===== src/rtl/pipe_hazard_pkg.sv =====
// Shared types and constants for the RV32I pipeline hazard/handshake control.
// Buffer indices follow stage order: IF/ID=0 .. MEM/WB=3.
package pipe_hazard_pkg;

  typedef enum logic {
    WAIT = 1'b0,
    DONE = 1'b1
  } mem_trk_state_t;

  localparam int BUF_IFID  = 0;
  localparam int BUF_IDEX  = 1;
  localparam int BUF_EXMEM = 2;
  localparam int BUF_MEMWB = 3;

  localparam int DEF_NUM_BUF     = 4;
  localparam int DEF_FLUSH_DEPTH = 2;

endpackage


===== src/rtl/pipe_hazard_ctrl_if.sv =====
// Pipeline control bundle: memory handshakes, hazard inputs, buffer/PC enables.
// master = the controller, slave = pipeline datapath and memories.
interface pipe_hazard_ctrl_if #(
  parameter int NUM_BUF   = 4,
  parameter int REG_IDX_W = 5,
  parameter int PERF_W    = 32
);

  logic                 inst_mem_read;
  logic                 inst_mem_resp;
  logic                 data_mem_read;
  logic                 data_mem_write;
  logic                 data_mem_resp;
  logic                 mem_is_load;
  logic                 mem_is_store;
  logic                 idex_is_load;
  logic [REG_IDX_W-1:0] idex_rd;
  logic [REG_IDX_W-1:0] ifid_rs1;
  logic [REG_IDX_W-1:0] ifid_rs2;
  logic                 ifid_use_rs1;
  logic                 ifid_use_rs2;
  logic                 ex_redirect;
  logic                 advance;
  logic [NUM_BUF-1:0]   buf_load;
  logic [NUM_BUF-1:0]   buf_flush;
  logic                 pc_load;
  logic                 pc_redirect;
  logic [PERF_W-1:0]    perf_stall_cycles;
  logic [PERF_W-1:0]    perf_flushes;

  modport master (
    output inst_mem_read,
    input  inst_mem_resp,
    output data_mem_read,
    output data_mem_write,
    input  data_mem_resp,
    input  mem_is_load,
    input  mem_is_store,
    input  idex_is_load,
    input  idex_rd,
    input  ifid_rs1,
    input  ifid_rs2,
    input  ifid_use_rs1,
    input  ifid_use_rs2,
    input  ex_redirect,
    output advance,
    output buf_load,
    output buf_flush,
    output pc_load,
    output pc_redirect,
    output perf_stall_cycles,
    output perf_flushes
  );

  modport slave (
    input  inst_mem_read,
    output inst_mem_resp,
    input  data_mem_read,
    input  data_mem_write,
    output data_mem_resp,
    output mem_is_load,
    output mem_is_store,
    output idex_is_load,
    output idex_rd,
    output ifid_rs1,
    output ifid_rs2,
    output ifid_use_rs1,
    output ifid_use_rs2,
    output ex_redirect,
    input  advance,
    input  buf_load,
    input  buf_flush,
    input  pc_load,
    input  pc_redirect,
    input  perf_stall_cycles,
    input  perf_flushes
  );

endinterface


===== src/rtl/mem_port_tracker.sv =====
// One memory port handshake tracker: latches a one-cycle response
// until the pipeline advances, so the request is not reissued.
module mem_port_tracker
  import pipe_hazard_pkg::*;
(
  input  logic clk,
  input  logic rst,
  input  logic req_in,
  input  logic resp,
  input  logic advance,
  output logic mem_req,
  output logic port_done
);

  mem_trk_state_t state_q, state_d;

  always_comb begin
    state_d = state_q;
    unique case (state_q)
      WAIT: if (req_in && resp && !advance) state_d = DONE;
      DONE: if (advance) state_d = WAIT;
      default: state_d = WAIT;
    endcase
  end

  always_ff @(posedge clk or posedge rst) begin
    if (rst) state_q <= WAIT;
    else     state_q <= state_d;
  end

  assign mem_req   = req_in && (state_q == WAIT);
  assign port_done = !req_in
                  || (state_q == DONE)
                  || ((state_q == WAIT) && resp);

endmodule


===== src/rtl/pipe_hazard_ctrl.sv =====
// In-order RV32I pipeline control: port handshakes, load-use stall, redirect.
// Optional perf counters enabled by defining PIPE_HAZARD_PERF_EN.
module pipe_hazard_ctrl
  import pipe_hazard_pkg::*;
#(
  parameter int NUM_BUF     = DEF_NUM_BUF,
  parameter int REG_IDX_W   = 5,
  parameter int FLUSH_DEPTH = DEF_FLUSH_DEPTH,
  parameter int PERF_W      = 32
) (
  input logic clk,
  input logic rst,
  pipe_hazard_ctrl_if.master bus
);

  localparam logic [NUM_BUF-1:0] FLUSH_MASK =
    NUM_BUF'((1 << FLUSH_DEPTH) - 1);

  logic run;
  logic inst_req, inst_done;
  logic data_req, data_done, data_op;
  logic advance;
  logic hazard;
  logic [NUM_BUF-1:0] buf_load, buf_flush;
  logic pc_load, pc_redirect;

  assign run     = !rst;
  assign data_op = bus.mem_is_load || bus.mem_is_store;

  mem_port_tracker u_inst_trk (
    .clk       (clk),
    .rst       (rst),
    .req_in    (1'b1),
    .resp      (bus.inst_mem_resp),
    .advance   (advance),
    .mem_req   (inst_req),
    .port_done (inst_done)
  );

  mem_port_tracker u_data_trk (
    .clk       (clk),
    .rst       (rst),
    .req_in    (data_op),
    .resp      (bus.data_mem_resp),
    .advance   (advance),
    .mem_req   (data_req),
    .port_done (data_done)
  );

  assign advance = run && inst_done && data_done;

  assign hazard = bus.idex_is_load
               && (bus.idex_rd != '0)
               && ((bus.ifid_use_rs1 && (bus.ifid_rs1 == bus.idex_rd))
                || (bus.ifid_use_rs2 && (bus.ifid_rs2 == bus.idex_rd)));

  // Redirect wins over a load-use stall: the stalled instruction is squashed.
  always_comb begin
    buf_load    = '0;
    buf_flush   = '0;
    pc_load     = 1'b0;
    pc_redirect = 1'b0;
    if (advance) begin
      unique case (1'b1)
        bus.ex_redirect: begin
          pc_load     = 1'b1;
          pc_redirect = 1'b1;
          buf_load    = '1;
          buf_flush   = FLUSH_MASK;
        end
        hazard && !bus.ex_redirect: begin
          buf_load                 = '1;
          buf_load[BUF_IFID]       = 1'b0;
          buf_flush[BUF_IDEX]      = 1'b1;
        end
        default: begin
          pc_load  = 1'b1;
          buf_load = '1;
        end
      endcase
    end
  end

  assign bus.inst_mem_read  = run && inst_req;
  assign bus.data_mem_read  = run && data_req && bus.mem_is_load;
  assign bus.data_mem_write = run && data_req && bus.mem_is_store
                           && !bus.mem_is_load;
  assign bus.advance        = advance;
  assign bus.buf_load       = buf_load;
  assign bus.buf_flush      = buf_flush;
  assign bus.pc_load        = pc_load;
  assign bus.pc_redirect    = pc_redirect;

`ifdef PIPE_HAZARD_PERF_EN
  logic [PERF_W-1:0] stall_q, stall_d;
  logic [PERF_W-1:0] flush_q, flush_d;

  always_comb begin
    stall_d = stall_q;
    flush_d = flush_q;
    if ((!advance || hazard) && (stall_q != '1))
      stall_d = stall_q + PERF_W'(1);
    if (advance && bus.ex_redirect && (flush_q != '1))
      flush_d = flush_q + PERF_W'(1);
  end

  always_ff @(posedge clk or posedge rst) begin
    if (rst) begin
      stall_q <= '0;
      flush_q <= '0;
    end else begin
      stall_q <= stall_d;
      flush_q <= flush_d;
    end
  end

  assign bus.perf_stall_cycles = stall_q;
  assign bus.perf_flushes      = flush_q;
`else
  assign bus.perf_stall_cycles = '0;
  assign bus.perf_flushes      = '0;
`endif

endmodule


===== src/flat_wrapper.sv =====
// flat-port wrapper written by rule: the top's interface ports become plain ports
module pipe_hazard_ctrl_flat import pipe_hazard_pkg::*;
#(
  parameter int NUM_BUF     = DEF_NUM_BUF,
  parameter int REG_IDX_W   = 5,
  parameter int FLUSH_DEPTH = DEF_FLUSH_DEPTH,
  parameter int PERF_W      = 32
)
  (clk, rst, bus_inst_mem_read, bus_inst_mem_resp, bus_data_mem_read, bus_data_mem_write, bus_data_mem_resp, bus_mem_is_load, bus_mem_is_store, bus_idex_is_load, bus_idex_rd, bus_ifid_rs1, bus_ifid_rs2, bus_ifid_use_rs1, bus_ifid_use_rs2, bus_ex_redirect, bus_advance, bus_buf_load, bus_buf_flush, bus_pc_load, bus_pc_redirect, bus_perf_stall_cycles, bus_perf_flushes);
  pipe_hazard_ctrl_if #(.NUM_BUF(NUM_BUF), .REG_IDX_W(REG_IDX_W), .PERF_W(PERF_W)) bus_i ();
  input logic clk;
  input logic rst;
  output wire logic [$bits(bus_i.inst_mem_read)-1:0] bus_inst_mem_read;
  input wire logic [$bits(bus_i.inst_mem_resp)-1:0] bus_inst_mem_resp;
  output wire logic [$bits(bus_i.data_mem_read)-1:0] bus_data_mem_read;
  output wire logic [$bits(bus_i.data_mem_write)-1:0] bus_data_mem_write;
  input wire logic [$bits(bus_i.data_mem_resp)-1:0] bus_data_mem_resp;
  input wire logic [$bits(bus_i.mem_is_load)-1:0] bus_mem_is_load;
  input wire logic [$bits(bus_i.mem_is_store)-1:0] bus_mem_is_store;
  input wire logic [$bits(bus_i.idex_is_load)-1:0] bus_idex_is_load;
  input wire logic [$bits(bus_i.idex_rd)-1:0] bus_idex_rd;
  input wire logic [$bits(bus_i.ifid_rs1)-1:0] bus_ifid_rs1;
  input wire logic [$bits(bus_i.ifid_rs2)-1:0] bus_ifid_rs2;
  input wire logic [$bits(bus_i.ifid_use_rs1)-1:0] bus_ifid_use_rs1;
  input wire logic [$bits(bus_i.ifid_use_rs2)-1:0] bus_ifid_use_rs2;
  input wire logic [$bits(bus_i.ex_redirect)-1:0] bus_ex_redirect;
  output wire logic [$bits(bus_i.advance)-1:0] bus_advance;
  output wire logic [$bits(bus_i.buf_load)-1:0] bus_buf_load;
  output wire logic [$bits(bus_i.buf_flush)-1:0] bus_buf_flush;
  output wire logic [$bits(bus_i.pc_load)-1:0] bus_pc_load;
  output wire logic [$bits(bus_i.pc_redirect)-1:0] bus_pc_redirect;
  output wire logic [$bits(bus_i.perf_stall_cycles)-1:0] bus_perf_stall_cycles;
  output wire logic [$bits(bus_i.perf_flushes)-1:0] bus_perf_flushes;
  assign bus_inst_mem_read = bus_i.inst_mem_read;
  assign bus_i.inst_mem_resp = bus_inst_mem_resp;
  assign bus_data_mem_read = bus_i.data_mem_read;
  assign bus_data_mem_write = bus_i.data_mem_write;
  assign bus_i.data_mem_resp = bus_data_mem_resp;
  assign bus_i.mem_is_load = bus_mem_is_load;
  assign bus_i.mem_is_store = bus_mem_is_store;
  assign bus_i.idex_is_load = bus_idex_is_load;
  assign bus_i.idex_rd = bus_idex_rd;
  assign bus_i.ifid_rs1 = bus_ifid_rs1;
  assign bus_i.ifid_rs2 = bus_ifid_rs2;
  assign bus_i.ifid_use_rs1 = bus_ifid_use_rs1;
  assign bus_i.ifid_use_rs2 = bus_ifid_use_rs2;
  assign bus_i.ex_redirect = bus_ex_redirect;
  assign bus_advance = bus_i.advance;
  assign bus_buf_load = bus_i.buf_load;
  assign bus_buf_flush = bus_i.buf_flush;
  assign bus_pc_load = bus_i.pc_load;
  assign bus_pc_redirect = bus_i.pc_redirect;
  assign bus_perf_stall_cycles = bus_i.perf_stall_cycles;
  assign bus_perf_flushes = bus_i.perf_flushes;
  pipe_hazard_ctrl #(.NUM_BUF(NUM_BUF), .REG_IDX_W(REG_IDX_W), .FLUSH_DEPTH(FLUSH_DEPTH), .PERF_W(PERF_W)) u_core (.clk(clk), .rst(rst), .bus(bus_i));
endmodule

===== config.mk =====
export PLATFORM = asap7
export DESIGN_NAME = pipe_hazard_ctrl_flat
export DESIGN_NICKNAME = d
export VERILOG_FILES = /design/src/rtl/pipe_hazard_pkg.sv /design/src/rtl/pipe_hazard_ctrl_if.sv /design/src/rtl/mem_port_tracker.sv /design/src/rtl/pipe_hazard_ctrl.sv /design/src/flat_wrapper.sv
export SDC_FILE = /design/constraint.sdc
export NUM_CORES = 1
export LEC_CHECK = 0
export ABC_CLOCK_PERIOD_IN_PS = 240
export BUFFER_PORTS_ARGS = -buffer_cell BUFx4_ASAP7_75t_R
export CAP_MARGIN = 20
export CORE_MARGIN = 2
export CORE_UTILIZATION = 37
export CORNER = BC
export DETAILED_ROUTE_END_ITERATION = 6
export PLACE_DENSITY = 0.9
export SETUP_SLACK_MARGIN = 10.0
export SYNTH_ARGS = -nofsm -noshare
export SYNTH_HDL_FRONTEND = slang
export SYNTH_SLANG_ARGS = --single-unit

===== constraint.sdc =====
# times in ps, capacitances in fF
create_clock -name clk -period 240 [get_ports clk]
set_input_delay 36 -clock clk [delete_from_list [all_inputs] [get_ports clk]]
set_output_delay 36 -clock clk [all_outputs]
set_load 5 [all_outputs]

==> metrics, run 1 <==
FILL cells 147; Cell variety after synth 19; Cells after DPL between 150 and 200; GP Congestion around 0.48; full die area ~85 um2; mapped cell area between 10 and 15 um2; setup tns final 0 ps; most frequent cell after synthesis BUFx2; FFs w/ async S/R, synth 100.0%; CTS clock-pin slew for the worst setup and hold paths between 5 and 6 ps; routed len/inst 1.824 um; Hold/Removal Path Class in2async; setup violators final 0; Area Overhead vs Synth 26.34%; Critical Path Start Type flop; Clock Skew approximately 0.68 ps; Sw Ratio a little over half; clock share of power around 16%; num ports a little over 100; post-CTS resize count 0; Slew Limit Fails 0; Antenna diodes 0; chip height roughly 9 um; internal power ~0.000066 W; Finished Layout Cells 182; drt drc 0; GRT overflow 0; IO Port Bufs 36; pwr/cell area 11360 mW/mm2; Final period util a little over four fifths; worst skew pair latency ~24 ps; Warnings, synthesis 1; sequential share of power 10.2%; R2R Path End u_core.u_inst_trk.state_q; crit path kind reg2out; Critical R2R Launch u_core.u_data_trk.state_q; Final ANT Viol Nets 0; Initial Util just over 40%; max_cap viols 0; Starting DRT DRC Count 3; pin count of the biggest net entering global routing 6; Root Driver BUFx2; area of the multi-input gates roughly 3.8 um2; leakage around 6.3 nW; share of the synthesized area in the top cell type approximately 50%; Max Fanout on Critical Path 4; CTS Hold Buffers Added 0; synthesized area per cell 0.08996 um2; #FFs+latches synth 2; RSZ-0062 raised after global routing no; Pwr Total 0.0001446 W; GRT Total Usage under 10%; sequential-to-total area share from yosys stat around 7.5%; H-Tree Depth 1; vias in the first global route between 800 and 900; core area roughly 25 um2; GRT M4 Usage under 10%; M2 usage 6.789%; via-per-instance ratio 4.099; Worst Path Arrival about 170 ps; share of cells above drive strength 1 a little under two fifths; HPWL Detailed 328.3 um; final wirelength ~330 um; GR peak layer M3; FMAX slightly below 5 GHz; area leader, netlist BUFx2; depth of the most critical reg-to-reg path 5; Commonest cells post-synth 71 x BUFx2, 10 x XNOR2x2, 5 x INVx1, 4 x AND4x1, 4 x AOI21x1; Clock Path Buffers 2; Comb power frac 74.0%; die width approximately 9 um; Final nets ~170; Detailed Routing Iterations Pass 1 2; Placement Rows 18; Post-Syn Instances around 110; final hold vios 0; final core utilization about 50%; worst reg2reg setup slack around 100 ps; CTS tree done; first-pass GRT wire length about 490 um; headroom to the max-slew limit between 80% and 90%; M3 Use GR just over 8%; Least-Margin Pin Slew ~33 ps; vias between 700 and 800; crit path time final 201.3 ps; register area ~0.76 um2; CP Capture Type output pin; required time worst endpoint around 200 ps; Main synth FF type DFFASRHQNx1; CTS buffer count 3; peak supply drop roughly 4.8 mV; Sink Count 2; largest cells by area after synthesis BUFx2 51%, XNOR2x2 16%, DFFASRHQNx1 7.5%, AOI21x1 4.6%, AND4x1 4.1%; outcome finished clean; P_sw 0.00007866 W; postcts setup bufs 0
[critical path, cell delays in order, from the launching register on]
cell and delay (ps):
DFFASRHQNx1 49, INVx1 9, OR3x1 26, AND3x2 18, AO21x2 18, BUFx4 21
[metrics by stage]
step	instance area, um2	setup slack (ps)	hold WS [ps]
after floorplan	12.96	62.89	30.92
after global routing	12.73	33.87	22.06
after detailed placement	12.51	52.58	42.69
after CTS	12.73	38.43	22.65
after global placement	12.51	53.87	42.26
final	12.73	38.73	23.00
[power groups by stage]
stage | combinational (W) | clock, W | sequential [W]
final | 0.000107 | 0.0000229 | 0.0000148
after global routing | 0.000111 | 0.0000248 | 0.0000149
after CTS | 0.000106 | 0.0000232 | 0.0000147
after detailed placement | 0.000106 | 0 | 0.0000149
after global placement | 0.000105 | 0 | 0.0000148
after floorplan | 0.000103 | 0 | 0.0000147
[cells by family after synthesis]
logic type      Yosys count  share of synthesized area, %
compound gates            7                         8.249
xor+xnor                 10                         15.92
buf+inv                  77                         54.27
flops                     2                         7.525
other cells               2                        0.8683
simple gates             14                         13.17
[layout by cell type, fill, tap and decap left out]
cell type	instances
TIELOx1	66
BUFx4	36
XNOR2x2	10
INVx1	5
AOI21x1	4
AND4x1	4
AND2x2	3
BUFx2	3
AND3x1	2
DFFASRHQNx1	2
TIEHIx1	2
NOR2x1	1
OR3x1	1
NAND2x1	1
INVx3	1
AO22x2	1
OR5x1	1
AND3x2	1
AO21x2	1
OAI21x1	1
[worst max-delay path by stage]
| stage | startpoint | end | slack [ps] |
|---|---|---|---|
| 3_3_place_gp | bus_idex_rd[4] | bus_buf_flush[1] | 54 |
| 2_1_floorplan | u_core.u_data_trk.state_q | bus_buf_load[0] | 63 |
| 4_1_cts | u_core.u_data_trk.state_q | bus_buf_flush[1] | 38 |
| 3_5_place_dp | bus_idex_rd[4] | bus_buf_flush[1] | 53 |
| 5_1_grt | u_core.u_data_trk.state_q | bus_buf_flush[1] | 34 |
| 6_report | u_core.u_data_trk.state_q | bus_buf_flush[1] | 39 |
[registers in the layout, indices dropped and copies added (netlist names)]
register,cells
u_core.u_data_trk.state_q,1
u_core.u_inst_trk.state_q,1
[routing by layer]
| layer | up-vias | wire [um] |
|---|---|---|
| M3 | 107 | 129 |
| M1 | 280 | - |
| M5 | 0 | 36 |
| M4 | 48 | 65 |
| M6 | 0 | 0 |
| M7 | - | 0 |
| M2 | 311 | 101 |
[cell type report]
type / count / share of cell area [%]
Multi-Input combinational cell: 31 / 29.55
Timing Repair Buffer: 36 / 28.87
Tie cell: 68 / 23.37
Tap cell: 36 / 8.247
Sequential cell: 2 / 5.956
Inverter: 6 / 2.291
Clock buffer: 3 / 1.718
Note: power is estimated with default switching activity, not from simulation.
==> run 2, diff against run 1 <==
- ABC_AREA: not set -> 1
- ABC_CLOCK_PERIOD_IN_PS: 240 -> 190
- CORE_UTILIZATION: 37 -> 38
- PLACE_DENSITY: 0.9 -> 0.85
- clock period: 240 -> 190 ps (I/O delays scaled with it)
==> run 2 against run 1 <==
Against the previous run: clock power increased by 30%; largest cell class unchanged; clock skew rose by 0.36 ps; first-iteration DRC count is 130% higher.
==> metrics, run 2 <==
final wirelength ~350 um; setup violators final 0; wl on M2 ~110 um; dpl ws ~16 ps; FFs w/ async S/R, synth 100.0%; synthesized area per cell approximately 0.096 um2; Max Fanout on Critical Path 5; Post-Syn Instances 132; Routed M3 length about 130 um; drt drc 0; CTS tree done; crit path kind reg2out; Final ANT Viol Nets 0; vias in the first global route 889; most frequent cells in the layout 66 x TIELOx1, 36 x BUFx4, 7 x INVx1, 6 x NOR2x1; area leader, netlist BUFx2; Initial Util between 40% and 50%; CTS clock-pin slew for the worst setup and hold paths about 5.9 ps; #FFs+latches synth 2; Critical Path Start Type flop; Sink Count 2; Root Driver BUFx2; Worst Path Arrival 150 ps; most common cell after layout, fill and taps aside TIELOx1; IO Port Bufs 36; num ports 103; required time worst endpoint 162 ps; most frequent cell after synthesis BUFx2; share of the synthesized area in the top cell type 40.99%; RSZ-0062 raised after global routing yes; Regs by FF count u_core.u_data_trk.state_q: 1 flops, u_core.u_inst_trk.state_q: 1 flops; sequential-to-total area share from yosys stat approximately 6%; CP Capture Type output pin; Antenna diodes 0; core area 30.62 um2; setup tns final 0 ps; Area Overhead vs Synth 22.98%; Main synth FF type DFFASRHQNx1; Slew Limit Fails 0; Hold/Removal Path Class in2async; outcome finished clean; pwr/cell area 13390 mW/mm2; HPWL Detailed roughly 340 um; GRT overflow 0; Final period util a little over nine tenths; largest cells by area after synthesis BUFx2 41%, XNOR2x1 6.9%, XNOR2x2 6.4%, DFFASRHQNx1 6.0%, NOR2x1 4.2%; chip height 9.764 um; die width between 9 and 10 um; Starting DRT DRC Count 7; routed len/inst ~1.7 um; M4 WL about 63 um; Commonest cells post-synth 71 x BUFx2, 9 x INVx1, 6 x NOR2x1; worst skew pair latency ~25 ps; Cell variety after synth 24; peak supply drop 4.800 mV; headroom to the max-slew limit approximately 90%; pin count of the biggest net entering global routing 6; full die area 95.34 um2; H-Tree Depth 1; crit path time final about 180 ps; Detailed Routing Iterations Pass 1 2; share of cells above drive strength 1 36.53%; Warnings, synthesis 1; final hold vios 0; mapped cell area about 13 um2; GRT Total Usage under 10%; max_cap viols 0; leakage ~8 nW; via-per-instance ratio slightly above 4; Final nets 194; setup ws final about 12 ps; CTS buffer count 3; first-pass GRT wire length 518 um; Least-Margin Pin Slew between 30 and 40 ps; Placement Rows 20; Clock Skew between 1 and 1.5 ps; vias 846; GP Congestion just under 0.5; FMAX approximately 5.6 GHz; Clock Path Buffers 2
## run 2: changes by cell type in the layout (fill, tap and decap cells not counted), sizes merged, moves of 2 or more
cell / before / now
OA21: 0 / 4
AND4: 4 / 1
XOR2: 0 / 5
AND3: 3 / 1
AND2: 3 / 0
NOR2: 1 / 7
INV: 6 / 11
NAND2: 1 / 7
NOR3: 0 / 3
## run 2: per-stage QoR
step	instance area, um2	total power (W)	hold slack, ps	instances	util (%)
final	15.53	0.0002080	10.22	207	50.71
after detailed placement	15.18	0.0001744	37.24	203	49.57
after global routing	15.53	0.0002161	10.25	207	50.71
after CTS	15.51	0.0002063	9.994	207	50.67
after global placement	15.18	0.0001736	37.25	203	49.57
after floorplan	15.51	0.0001661	15.35	198	-
## run 2: power by group
part / leakage, nW / total (W) / switching, W / internal (W)
combinational: 7.55 / 0.000161 / 0.000106 / 0.0000550
sequential: 0.235 / 0.0000172 / 0.00000125 / 0.0000160
clock: 0.130 / 0.0000297 / 0.00000913 / 0.0000206
## run 2: layout make-up
type                       count  area, um2
fill                         182      15.09
tie                           68      2.974
sequential                     2     0.7582
timing repair buffer          37      3.762
inverter                      11     0.5686
tap                           40      1.166
multi-input combinational     46      6.080
clock buffer                   3     0.2187
## run 2: cell families after synthesis
group                     Yosys count  share of synthesized area (%)
AOI/OAI and AO/OA                  11                          9.353
DFF                                 2                          6.005
xor gates and xnor gates           15                          19.98
and+or+nand+nor                    20                          18.71
buffers and inverters              82                          45.27
other                               2                         0.6928
## run 2: per-layer routing
layer | share of wire [%] | GRT usage [%] | up-vias
M1 | - | - | 319
M5 | 14 | 3.243 | 0
M6 | 0 | 0 | 0
M2 | 31 | 7.032 | 360
M4 | 18 | 4.744 | 56
M3 | 37 | 6.892 | 111
M7 | 0 | 0 | -
## run 2: critical path: stages (launching register included)
cell and delay (ps):
DFFASRHQNx1 40, INVx2 11, OAI21x1 9, AO21x2 27, AOI21x1 13, BUFx4 23
## run 2: repair_timing
action,in CTS,in global routing
setup buffers,1,0
gates resized for setup,2,1
hold buffers,0,0
setup endpoints to repair,9,6
pin swaps,0,0
## run 2: worst paths after layout
| kind | startpoint | end | slack [ps] | depth (start not counted) |
|---|---|---|---|---|
| setup / recovery | u_core.u_inst_trk.state_q | bus_pc_load | 12 | 5 |
| hold / removal | rst | u_core.u_data_trk.state_q | 10 | 2 |
| setup reg to reg | u_core.u_data_trk.state_q | u_core.u_inst_trk.state_q | 75 | 3 |
| hold reg to reg | u_core.u_inst_trk.state_q | u_core.u_inst_trk.state_q | 52 | 2 |
| max in group asynchronous | rst | u_core.u_inst_trk.state_q | 168 | 2 |
| min in group clk | bus_inst_mem_resp | u_core.u_inst_trk.state_q | 27 | 2 |
==> run 3, diff against run 2 <==
- ABC_AREA: 1 -> 0
- CORE_UTILIZATION: 38 -> 34
- PLACE_DENSITY: 0.85 -> 0.82
- RECOVER_POWER: not set -> 50
==> run 3 against run 2 <==
Against the previous run: die area down 6.5%; power is 8.2% lower; clock-buffer cell count unchanged; sequential share of layout area increased by 0.83 points; worst hold slack gained 5.7 ps; wire length is 4.3% lower; via count down 5.1%; combinational power down 11%.
==> metrics, run 3 (same netlist as run 1, synthesis figures left out) <==
drt drc 0; FILL cells 171; Cells after DPL about 180; FMAX 5.550 GHz; top routing layer used M5; Critical Path Start Type flop; Antenna diodes 0; num ports a little over 100; worst skew pair latency 24 ps; IO Port Bufs 36; wl on M2 between 80 and 90 um; Slew Limit Fails 0; Detailed Routing Iterations Pass 1 1; first-pass GRT wire length 456 um; Root Driver BUFx2; share of cells above drive strength 1 around two fifths; area of the multi-input gates about 3.8 um2; Sink Count 2; outcome finished clean; Final period util 94.83%; core area about 27 um2; crit path kind reg2out; Area Overhead vs Synth 31.84%; HPWL Detailed about 330 um; Routed M3 length 127 um; final wirelength 336 um; Clock Path Buffers 2; pin count of the biggest net entering global routing 6; Finished Layout Cells ~190; Pwr Total roughly 0.00019 W; H-Tree Depth 1; CP Capture Type output pin; GRT Total Usage around 4.1%; CTS Hold Buffers Added 0; headroom to the max-slew limit approximately nine tenths; Placement Rows 19; die width approximately 9.4 um; CTS tree done; required time worst endpoint 162 ps; most common cell after layout, fill and taps aside TIELOx1; CTS buffer count 3; register area approximately 0.76 um2; Hold/Removal Path Class in2async; Least-Margin Pin Slew roughly 27 ps; Worst Path Arrival around 150 ps; pwr/cell area roughly 14000 mW/mm2; CTS clock-pin slew for the worst setup and hold paths about 5 ps; dpl ws 18.23 ps; Starting DRT DRC Count 0; RSZ-0062 raised after global routing yes; final hold vios 0; Final ANT Viol Nets 0; Final nets between 150 and 200; vias between 800 and 900; setup ws final 9.823 ps; DP Area 12.66 um2; Initial Util about 37%; Regs by FF count u_core.u_data_trk.state_q: 1 flops, u_core.u_inst_trk.state_q: 1 flops; Max Fanout on Critical Path 5; full die area between 80 and 90 um2; design area approximately 13 um2; GRT overflow 0; crit path time final between 150 and 200 ps; max_cap viols 0; most frequent cells in the layout 66 x TIELOx1, 33 x BUFx4, 10 x XNOR2x2, 5 x INVx1; peak supply drop 5.211 mV; M4 WL between 70 and 80 um; leakage roughly 6.7 nW; setup tns final 0 ps; via-per-instance ratio 4.249; chip height about 9.4 um; vias in the first global route approximately 830; setup violators final 0; Clock Skew about 0.5 ps; GP Congestion ~0.48; routed len/inst 1.778 um
[run 3: cell types whose count changed in the layout (fill, tap and decap cells not counted), moves of 4 or more]
cell,delta
OA21x2,-4
NAND2x1,-4
XNOR2x1,-5
NOR2x1,-5
XNOR2x2,+5
[run 3: power by group]
part	internal, W	total, W	switching (W)
sequential	0.0000160	0.0000178	0.00000181
clock	0.0000206	0.0000287	0.00000818
combinational	0.0000529	0.000144	0.0000915
[run 3: timing repair]
action,4_1_cts,5_1_grt
endpoints found under the hold margin,0,0
endpoints found under the setup margin,3,7
setup buffers,1,3
pin swaps,2,3
gates resized for setup,1,3
[run 3: layer usage]
layer / up-vias / global-route usage (%)
M3: 111 / 6.995
M1: 290 / -
M2: 346 / 5.992
M5: 0 / 3.555
M6: 0 / 0
M7: - / 0
M4: 56 / 4.332
[run 3: metrics by stage]
stage          hold WS, ps  util [%]
6_report             15.95     48.43
5_1_grt              15.06     48.43
4_1_cts              15.35     47.32
3_5_place_dp         43.34     46.15
3_3_place_gp         42.33     46.15
2_1_floorplan        23.42         -
[run 3: path summary, 6_finish.rpt]
check	end	depth (start not counted)	startpoint	slack, ps
setup / recovery	bus_buf_load[3]	5	u_core.u_data_trk.state_q	10
hold / removal	u_core.u_inst_trk.state_q	2	rst	16
setup reg to reg	u_core.u_inst_trk.state_q	5	u_core.u_data_trk.state_q	62
hold reg to reg	u_core.u_inst_trk.state_q	2	u_core.u_inst_trk.state_q	55
max in group asynchronous	u_core.u_inst_trk.state_q	2	rst	166
min in group clk	u_core.u_data_trk.state_q	3	bus_data_mem_resp	23
[run 3: area by class of cell]
cell class / count / area share, %
repair buffers: 41 / 31.39
flip-flops and latches: 2 / 5.708
tie cells: 68 / 22.39
inverters: 6 / 2.195
well taps: 38 / 8.342
multi-input cells: 31 / 28.32
clock buffers: 3 / 1.647
[run 3: critical path, cell delays in order (launching register included)]
cell and delay [ps]:
DFFASRHQNx1 41, INVx1 7, OR3x1 25, NAND2x1 19
INVx3 10, BUFx4 23
